===== config.mk =====
export PLATFORM = ihp-sg13g2
export DESIGN_NAME = qsys_serial_initiator_flat
export DESIGN_NICKNAME = d
export VERILOG_FILES = /design/src/rtl/qsys_serial_initiator_if.sv /design/src/rtl/qsys_serial_initiator.sv /design/src/flat_wrapper.sv
export SDC_FILE = /design/constraint.sdc
export NUM_CORES = 1
export LEC_CHECK = 0
export BUFFER_PORTS_ARGS = -buffer_cell sg13g2_buf_2
export CORE_MARGIN = 22
export CORE_UTILIZATION = 55
export CTS_CLUSTER_SIZE = 5
export DETAILED_ROUTE_END_ITERATION = 8
export GPL_TIMING_DRIVEN = 0
export MAX_ROUTING_LAYER = Metal4
export PLACE_DENSITY = 0.78
export SETUP_SLACK_MARGIN = 0.2
export SKIP_LAST_GASP = 1
export SLEW_MARGIN = 20
export SYNTH_ARGS = -nofsm -noshare
export SYNTH_HDL_FRONTEND = slang
export SYNTH_SLANG_ARGS = --single-unit

===== constraint.sdc =====
create_clock -name csi_MCLK_clk -period 3.6 [get_ports csi_MCLK_clk]
set_clock_uncertainty 0.05 [all_clocks]
set_input_delay 0.72 -clock csi_MCLK_clk [delete_from_list [all_inputs] [get_ports csi_MCLK_clk]]
set_output_delay 0.72 -clock csi_MCLK_clk [all_outputs]
set_load 0.05 [all_outputs]

===== src/rtl/qsys_serial_initiator_if.sv =====
// Avalon-MM slave window plus the 4-wire serial link of the initiator.
// The slave modport is the initiator's own view of these signals.
interface qsys_serial_initiator_if #(
    parameter int ADDR_W = 8
);
    logic [ADDR_W-1:0] avs_S1_address;
    logic              avs_S1_read;
    logic              avs_S1_write;
    logic [31:0]       avs_S1_writedata;
    logic [31:0]       avs_S1_readdata;
    logic              avs_S1_waitrequest;
    logic              sdo;
    logic              sle;
    logic              sdi;
    logic              srdy;
    logic              coe_timeout;

    modport slave (
        input  avs_S1_address, avs_S1_read, avs_S1_write, avs_S1_writedata,
        input  sdi, srdy,
        output avs_S1_readdata, avs_S1_waitrequest, sdo, sle, coe_timeout
    );

    modport master (
        output avs_S1_address, avs_S1_read, avs_S1_write, avs_S1_writedata,
        output sdi, srdy,
        input  avs_S1_readdata, avs_S1_waitrequest, sdo, sle, coe_timeout
    );
endinterface


===== src/rtl/qsys_serial_initiator.sv =====
// Tunnels single-word Avalon-MM accesses to a remote host as a 65-bit request
// frame followed by a 32-bit response frame on the sdo/sdi/sle/srdy link.
//
// state      | meaning
// S_IDLE     | waiting for read/write; latches the request frame
// S_SHIFT    | 65 cycles, sle=1, frame sent MSB first on sdo
// S_WAIT_RDY | waiting for srdy, bounded by TIMEOUT
// S_SKIP     | drops the stale first bit of the response window
// S_RECV     | 32 cycles, sdi shifted in MSB first
// S_DONE     | waitrequest released, readdata valid
module qsys_serial_initiator #(
    parameter int TIMEOUT = 1023,
    parameter int ADDR_W  = 8
) (
    input  logic                   csi_MCLK_clk,
    input  logic                   rsi_MRST_reset,
    qsys_serial_initiator_if.slave bus
);
    localparam int TW = $clog2(TIMEOUT + 1);

    typedef enum logic [2:0] {
        S_IDLE,
        S_SHIFT,
        S_WAIT_RDY,
        S_SKIP,
        S_RECV,
        S_DONE
    } state_t;

    state_t          state_q, state_d;
    logic [64:0]     frame_q;
    logic [6:0]      bit_cnt_q;
    logic [TW-1:0]   tmo_cnt_q;
    logic [30:0]     rx_q;
    logic [31:0]     readdata_q;
    logic            coe_q;
    logic            req;
    logic            tmo_fire;
    logic [ADDR_W-1:0] addr;
    logic [64:0]     frame_new;

    assign req  = bus.avs_S1_read | bus.avs_S1_write;
    assign addr = bus.avs_S1_address;
    // write wins when both strobes are high: bit64 and the data field follow write alone
    assign frame_new = {bus.avs_S1_write, 32'(addr),
                        bus.avs_S1_write ? bus.avs_S1_writedata : 32'h0};

    always_ff @(posedge csi_MCLK_clk) begin
        if (rsi_MRST_reset) begin
            state_q <= S_IDLE;
        end else begin
            state_q <= state_d;
        end
    end

    always_comb begin
        state_d  = state_q;
        tmo_fire = 1'b0;
        case (state_q)
            S_IDLE:     if (req) state_d = S_SHIFT;
            S_SHIFT:    if (bit_cnt_q == 7'd0) state_d = S_WAIT_RDY;
            S_WAIT_RDY: begin
                if (bus.srdy) begin
                    state_d = S_SKIP;
                end else if (tmo_cnt_q == '0) begin
                    state_d  = S_DONE;
                    tmo_fire = 1'b1;
                end
            end
            S_SKIP:     state_d = S_RECV;
            S_RECV:     if (bit_cnt_q == 7'd0) state_d = S_DONE;
            S_DONE:     state_d = S_IDLE;
            default:    state_d = S_IDLE;
        endcase
    end

    always_ff @(posedge csi_MCLK_clk) begin
        if (rsi_MRST_reset) begin
            frame_q    <= '0;
            bit_cnt_q  <= '0;
            tmo_cnt_q  <= '0;
            rx_q       <= '0;
            readdata_q <= '0;
            coe_q      <= 1'b0;
        end else begin
            coe_q <= tmo_fire;
            case (state_q)
                S_IDLE: begin
                    if (req) begin
                        frame_q   <= frame_new;
                        bit_cnt_q <= 7'd64;
                    end
                end
                S_SHIFT: begin
                    frame_q <= {frame_q[63:0], 1'b0};
                    if (bit_cnt_q == 7'd0) begin
                        tmo_cnt_q <= TW'(TIMEOUT - 1);
                    end else begin
                        bit_cnt_q <= bit_cnt_q - 7'd1;
                    end
                end
                S_WAIT_RDY: begin
                    if (tmo_fire) begin
                        readdata_q <= 32'hFFFF_FFFF;
                    end else if (!bus.srdy) begin
                        tmo_cnt_q <= tmo_cnt_q - TW'(1);
                    end
                end
                S_SKIP: bit_cnt_q <= 7'd31;
                S_RECV: begin
                    rx_q <= {rx_q[29:0], bus.sdi};
                    if (bit_cnt_q == 7'd0) begin
                        readdata_q <= {rx_q, bus.sdi};
                    end else begin
                        bit_cnt_q <= bit_cnt_q - 7'd1;
                    end
                end
                default: ;
            endcase
        end
    end

    assign bus.sle                = (state_q == S_SHIFT);
    assign bus.sdo                = (state_q == S_SHIFT) & frame_q[64];
    assign bus.avs_S1_waitrequest = req & (state_q != S_DONE);
    assign bus.avs_S1_readdata    = readdata_q;
    assign bus.coe_timeout        = coe_q;
endmodule

===== src/flat_wrapper.sv =====
// flat-port wrapper written by rule: the top's interface ports become plain ports
module qsys_serial_initiator_flat 
#(
    parameter int TIMEOUT = 1023,
    parameter int ADDR_W  = 8
)
  (csi_MCLK_clk, rsi_MRST_reset, bus_avs_S1_address, bus_avs_S1_read, bus_avs_S1_write, bus_avs_S1_writedata, bus_sdi, bus_srdy, bus_avs_S1_readdata, bus_avs_S1_waitrequest, bus_sdo, bus_sle, bus_coe_timeout);
  qsys_serial_initiator_if #(.ADDR_W(ADDR_W)) bus_i ();
  input  logic csi_MCLK_clk;
  input  logic rsi_MRST_reset;
  input wire logic [$bits(bus_i.avs_S1_address)-1:0] bus_avs_S1_address;
  input wire logic [$bits(bus_i.avs_S1_read)-1:0] bus_avs_S1_read;
  input wire logic [$bits(bus_i.avs_S1_write)-1:0] bus_avs_S1_write;
  input wire logic [$bits(bus_i.avs_S1_writedata)-1:0] bus_avs_S1_writedata;
  input wire logic [$bits(bus_i.sdi)-1:0] bus_sdi;
  input wire logic [$bits(bus_i.srdy)-1:0] bus_srdy;
  output wire logic [$bits(bus_i.avs_S1_readdata)-1:0] bus_avs_S1_readdata;
  output wire logic [$bits(bus_i.avs_S1_waitrequest)-1:0] bus_avs_S1_waitrequest;
  output wire logic [$bits(bus_i.sdo)-1:0] bus_sdo;
  output wire logic [$bits(bus_i.sle)-1:0] bus_sle;
  output wire logic [$bits(bus_i.coe_timeout)-1:0] bus_coe_timeout;
  assign bus_i.avs_S1_address = bus_avs_S1_address;
  assign bus_i.avs_S1_read = bus_avs_S1_read;
  assign bus_i.avs_S1_write = bus_avs_S1_write;
  assign bus_i.avs_S1_writedata = bus_avs_S1_writedata;
  assign bus_i.sdi = bus_sdi;
  assign bus_i.srdy = bus_srdy;
  assign bus_avs_S1_readdata = bus_i.avs_S1_readdata;
  assign bus_avs_S1_waitrequest = bus_i.avs_S1_waitrequest;
  assign bus_sdo = bus_i.sdo;
  assign bus_sle = bus_i.sle;
  assign bus_coe_timeout = bus_i.coe_timeout;
  qsys_serial_initiator #(.TIMEOUT(TIMEOUT), .ADDR_W(ADDR_W)) u_core (.csi_MCLK_clk(csi_MCLK_clk), .rsi_MRST_reset(rsi_MRST_reset), .bus(bus_i));
endmodule

==> impl_metrics.py, run 1 <==
metrics = {
    "outcome": {
        "status": "finished, violations left",
        "violations": "fanout limit",
    },
    "floorplanning": {
        "die_w_um": 196,
        "rows": 39,
        "tap_cells": 0,
        "start_util_pct": 56.8,
        "die_area_um2": 38300,
        "die-height_um": 196,
        "core_area_um2": 22300,
        "io-pin-count": 82,
    },
    "cells_and_area": {
        "fin_cells": 1083,
        "fin_nets": 1120,
        "syn_to_final_growth_pct": 29.8,
        "num-fill-cells": 1030,
        "final_cell_mix": "dfrbpq_1, tiehi, nand2_1",
        "fin_util_pct": 73.8,
        "n_antenna_cell": 0,
        "drive_gt1_share_pct": 14.1,
    },
    "drt": {
        "antenna_left": 0,
        "firstDrtPassIters": 4,
        "drcViolationCount": 0,
        "dr.first_iter.drc_count": 294,
        "route.vias.total": 6182,
        "drt_wl_total_mm": 25.3,
        "avgViaCountPerCell": 5.71,
        "routedWlPerCell_um": 23.4,
    },
    "setup_path": {
        "cp_max_fo": 8,
        "reg2regPathDepth": 11,
        "end_kind": "primary output",
        "cp.required_ns": 2.83,
        "worstSetupStartpointType": "flip-flop",
        "r2r_start": "u_core.bit_cnt_q[0]",
        "max_stage_delay_ns": 0.25,
        "cp_cell_sequence": "buf_2 > nor2b_1 > and2_1 > buf_2 > buf_2 > buf_1 > buf_2 > buf_1 > and2_1 > buf_2",
        "cp_slowest_cell": "nor2b_1",
        "r2r_end": "u_core.bus.avs_S1_readdata[17]",
        "cp_data_arrival_time_ns": 2.04,
        "rrSetupSlack_ns": 1.35,
        "path_common_cell": "buf_2",
        "critical_path_class": "reg2out",
    },
    "clock_tree": {
        "ctsHoldBuffers": 0,
        "cts_resized": 0,
        "path_clk_slew_ns": 0.03,
        "cts_htree_levels": 5,
        "postCtsSetupBuffers": 0,
        "cts_tree": "done",
        "root_buffer": "buf_8",
        "clock_sink_count": 149,
        "clkLatencyLatePin_ns": 0.37,
        "cts.path.max_buffers": 3,
        "cts_buffers": 49,
    },
    "placement": {
        "dp_hpwl_mm": 19.0,
        "gp_congestion": 0.644,
        "io_buffers": 81,
        "pre_cts_slack_ns": 1.15,
        "dp_cells": 1023,
    },
    "synthesis": {
        "ys_ff_latch": 149,
        "syn_area_um2": 12700,
        "yosysWarnings": 1,
        "syn_inst": 738,
        "yosys_most_used_dff": "dfrbpq_1",
        "ys_types": 27,
        "synth.avg_cell_area_um2": 17.2,
        "ys_seq_area_share_pct": 57.6,
    },
    "timing": {
        "whs_ns": 0.237,
        "fin_crit_ns": 2.81,
        "post-route-period-util_pct": 78.2,
        "setup-tns-final_ns": 0,
        "rsz0062_at_grt": "false",
        "slew-limit-headroom_pct": 85.9,
        "hold_viol": 0,
        "max_freq_ghz": 0.355,
        "drv_fanout": 1,
        "worstMarginPinSlew_ns": 0.354,
        "finalWorstSetupSlack_ns": 0.785,
        "setup_viol_count_final": 0,
        "maxSlewViolCount": 0,
    },
    "power": {
        "ir_worst_vdd_v": 0.0114,
        "power.density_nw_per_um2": 400,
        "leakage_nw": 464,
    },
    "grt": {
        "antenna_found_initial": 0,
        "grt_max_degree": 17,
        "grt_pass1_wl_mm": 40.4,
        "grt_overflow": 0,
        "gr-usage-all-layers_pct": 12.5,
        "grt_pass1_vias": 6323,
    },
    "job": {
        "maxCapViolations": 0,
    },
    "min_path": {
        "hold_start": "u_core.frame_q[2]",
        "whs_path_depth": 2,
        "whs_endpoint": "u_core.frame_q[3]",
        "holdCritPathClass": "reg2reg",
    },
}
worst max-delay path: cells and delay by family (launching register included):
kind	cells	cell delay (ns)
flip-flops	1	0.17
buffers and inverters	7	0.99
AND/OR/NAND/NOR	3	0.52
per-layer routing:
| layer | track usage, % | vias to the layer above | wire [um] |
|---|---|---|---|
| Metal2 | 23.5 | 2808 | 13700 |
| Metal3 | 13.5 | 146 | 10800 |
| Metal5 | - | - | 0 |
| Metal1 | - | 3228 | - |
| Metal4 | 0.208 | 0 | 858 |
cells by family (layout without fill, tap and decap cells):
kind of cell / Yosys count / count (layout) / share of synthesized area (%)
AND/OR/NAND/NOR: 264 / 264 / 17.2
AO/OA/AOI/OAI: 238 / 238 / 18.3
flip-flops: 149 / 149 / 57.6
buffers and inverters: 77 / 274 / 5.49
multiplexers: 9 / 9 / 1.29
other: 1 / 149 / 0.0573
registers in the layout, indices dropped and copies added, names as in the netlist:
register and flops:
u_core.tmo_cnt_q 10, u_core.frame_q 65, u_core.bus.coe_timeout 1, u_core.state_q 3
u_core.bit_cnt_q 7, u_core.bus.avs_S1_readdata 32, u_core.rx_q 31
cells in the mapped netlist, types with 3 or more instances:
library cell | number | area share (%)
a22oi_1 | 61 | 5.2
nand3_1 | 4 | 0.29
buf_8 | 8 | 1.5
and2_1 | 7 | 0.50
dfrbpq_1 | 149 | 58
nand2_1 | 112 | 6.4
nor2b_1 | 11 | 0.79
buf_2 | 10 | 0.72
nor4_1 | 4 | 0.34
mux2_1 | 9 | 1.3
and3_1 | 4 | 0.40
nand2b_1 | 38 | 2.7
nor3_1 | 19 | 1.4
o21ai_1 | 57 | 4.1
a21oi_1 | 110 | 7.9
a221oi_1 | 8 | 0.92
nor2_1 | 52 | 3.0
inv_1 | 11 | 0.47
nand3b_1 | 4 | 0.40
buf_1 | 47 | 2.7
nand4_1 | 3 | 0.26
worst max path at each step:
stage,from,depth (start not counted),endpoint,slack [ns]
after floorplan,u_core.state_q[0],7,bus_sdo,1.59
after global placement,u_core.state_q[0],8,bus_sdo,1.45
after detailed placement,u_core.state_q[0],10,bus_sdo,1.15
after CTS,u_core.state_q[0],10,bus_sdo,0.76
after global routing,u_core.state_q[0],10,bus_sdo,0.59
final,u_core.state_q[0],10,bus_sdo,0.79
per-stage QoR:
stage	total power [mW]	area, um2
floorplan	4.10	13700
global placement	4.51	14500
detailed placement	4.65	14900
CTS	6.58	16400
global route	6.89	16400
finish	6.58	16400
cell type report:
class	instances	area (um2)	area share, %
multi-input combinational	511	4660	28.4
buffer	66	635	3.86
inverter	11	59.9	0.364
clock inverter	11	59.9	0.364
tie	149	1080	6.58
timing repair buffer	137	1140	6.94
sequential	149	7300	44.4
clock buffer	49	1500	9.15
power breakdown:
| part | switching [mW] | internal [mW] | total (mW) |
|---|---|---|---|
| Sequential | 0.118 | 2.69 | 2.81 |
| Combinational | 1.18 | 0.682 | 1.86 |
| Clock | 0.584 | 1.33 | 1.91 |
Power figures use the tool's default switching activity.
==> run 2, diff against run 1 <==
Clock period 3.6 ns to 2.9 ns, I/O delays scaled along.
==> run 2 against run 1 <==
The run still ends with fanout limit unresolved. Highest routed layer unchanged. Clock-buffer cell count unchanged. Critical path type unchanged. Die area unchanged. First-iteration DRC count increased by 1.4%.
==> impl_metrics.py, run 2 (synthesis results as in run 1) <==
metrics = {
    "clock_tree": {
        "cts.path.max_buffers": 3,
        "cts_buffers": 49,
        "clkLatencyLatePin_ns": 0.37,
        "root_buffer": "buf_8",
        "postCtsSetupBuffers": 0,
        "cts_htree_levels": 5,
        "path_clk_slew_ns": 0.03,
        "cts_tree": "done",
        "clock_sink_count": 149,
    },
    "timing": {
        "post-route-period-util_pct": 86.3,
        "rsz0062_at_grt": "false",
        "worstMarginPinSlew_ns": 0.356,
        "whs_ns": 0.238,
        "maxSlewViolCount": 0,
        "setup_viol_count_final": 0,
        "drv_fanout": 1,
        "setup-tns-final_ns": 0,
        "max_freq_ghz": 0.400,
        "hold_viol": 0,
        "fin_crit_ns": 2.50,
        "slew-limit-headroom_pct": 85.8,
    },
    "cells_and_area": {
        "final_cell_mix": "dfrbpq_1, tiehi, nand2_1",
        "drive_gt1_share_pct": 14.3,
        "syn_to_final_growth_pct": 29.9,
        "n_antenna_cell": 0,
        "num-fill-cells": 1029,
        "fin_nets": 1120,
        "largest_register": "u_core.frame_q",
        "largest_reg_flops": 65,
    },
    "setup_path": {
        "path_common_cell": "buf_2",
        "critical_path_class": "reg2out",
        "cp_slowest_cell": "nor2b_2",
        "cp.required_ns": 2.27,
        "max_stage_delay_ns": 0.18,
        "cp_data_arrival_time_ns": 1.87,
        "cp_max_fo": 8,
        "crit_buf_inv": 7,
        "path_delay_family": "buffers and inverters",
        "worstSetupStartpointType": "flip-flop",
        "cp_cell_sequence": "buf_2 > nor2b_2 > and2_1 > buf_2 > buf_2 > buf_2 > buf_2 > buf_1 > and2_1 > buf_2",
        "end_kind": "primary output",
    },
    "drt": {
        "avgViaCountPerCell": 5.71,
        "drcViolationCount": 0,
        "dr.first_iter.drc_count": 298,
        "routedWlPerCell_um": 23.4,
        "antenna_left": 0,
        "route.vias.total": 6181,
        "firstDrtPassIters": 4,
        "drt_wl_total_mm": 25.3,
    },
    "placement": {
        "dp_hpwl_mm": 19.0,
        "gp_congestion": 0.644,
        "io_buffers": 81,
    },
    "grt": {
        "gr-usage-all-layers_pct": 12.5,
        "grt_overflow": 0,
        "grt_pass1_vias": 6323,
        "antenna_found_initial": 0,
        "grt_pass1_wl_mm": 40.4,
        "grt_max_degree": 17,
    },
    "outcome": {
        "violations": "fanout limit",
        "status": "finished, violations left",
    },
    "floorplanning": {
        "rows": 39,
        "io-pin-count": 82,
        "die_w_um": 196,
        "die_area_um2": 38300,
        "die-height_um": 196,
        "tap_cells": 0,
        "core_area_um2": 22300,
        "start_util_pct": 56.8,
    },
    "job": {
        "maxCapViolations": 0,
    },
    "power": {
        "power.density_nw_per_um2": 497,
        "ir_worst_vdd_v": 0.0141,
        "p_total_mw": 8.18,
        "leakage_nw": 464,
    },
    "min_path": {
        "holdCritPathClass": "reg2reg",
    },
}
run 2: final timing paths:
path	start	cells past startpoint	endpoint	slack (ns)
hold / removal	u_core.frame_q[2]	2	u_core.frame_q[3]	0.24
setup reg to reg	u_core.bit_cnt_q[0]	11	u_core.bus.avs_S1_readdata[17]	0.65
hold reg to reg	u_core.frame_q[2]	2	u_core.frame_q[3]	0.24
setup / recovery	u_core.state_q[0]	10	bus_sdo	0.40
run 2: worst reg2reg max path: stages (launching register included):
cell	delay, ns
dfrbpq_1	0.18
buf_8	0.08
buf_1	0.14
nor4_2	0.36
nand4_1	0.21
a22oi_1	0.20
buf_8	0.13
buf_1	0.25
buf_8	0.15
buf_1	0.19
o21ai_1	0.11
a21oi_1	0.09
run 2: area by class of cell:
| cell class | count | area (um2) | area share [%] |
|---|---|---|---|
| buffer | 66 | 635 | 3.86 |
| clock buffer | 49 | 1500 | 9.14 |
| clock inverter | 11 | 59.9 | 0.364 |
| inverter | 11 | 59.9 | 0.364 |
| multi-input combinational | 511 | 4670 | 28.4 |
| sequential | 149 | 7300 | 44.4 |
| tie | 149 | 1080 | 6.57 |
| timing repair buffer | 137 | 1140 | 6.95 |
run 2: per-layer routing:
layer	global-route usage [%]	vias up	wire, um
Metal3	13.5	143	10700
Metal5	-	-	0
Metal1	-	3226	-
Metal4	0.208	0	824
Metal2	23.5	2812	13800
run 2: repair_timing:
action	in CTS	in global routing
resized for setup	0	2
hold buffers	0	0
endpoints found under the setup margin	0	1
run 2: where the power goes:
| group | internal, mW | switching [mW] |
|---|---|---|
| Sequential | 3.34 | 0.146 |
| Combinational | 0.850 | 1.47 |
| Clock | 1.65 | 0.725 |
run 2: stage by stage:
step	util, %	cell area (um2)	std cells	setup slack, ns
2_1_floorplan	-	13700	886	1.03
3_3_place_gp	64.9	14500	967	0.887
3_5_place_dp	66.8	14900	1023	0.590
4_1_cts	73.8	16400	1083	0.204
5_1_grt	73.8	16400	1083	0.240
6_report	73.8	16400	1083	0.397
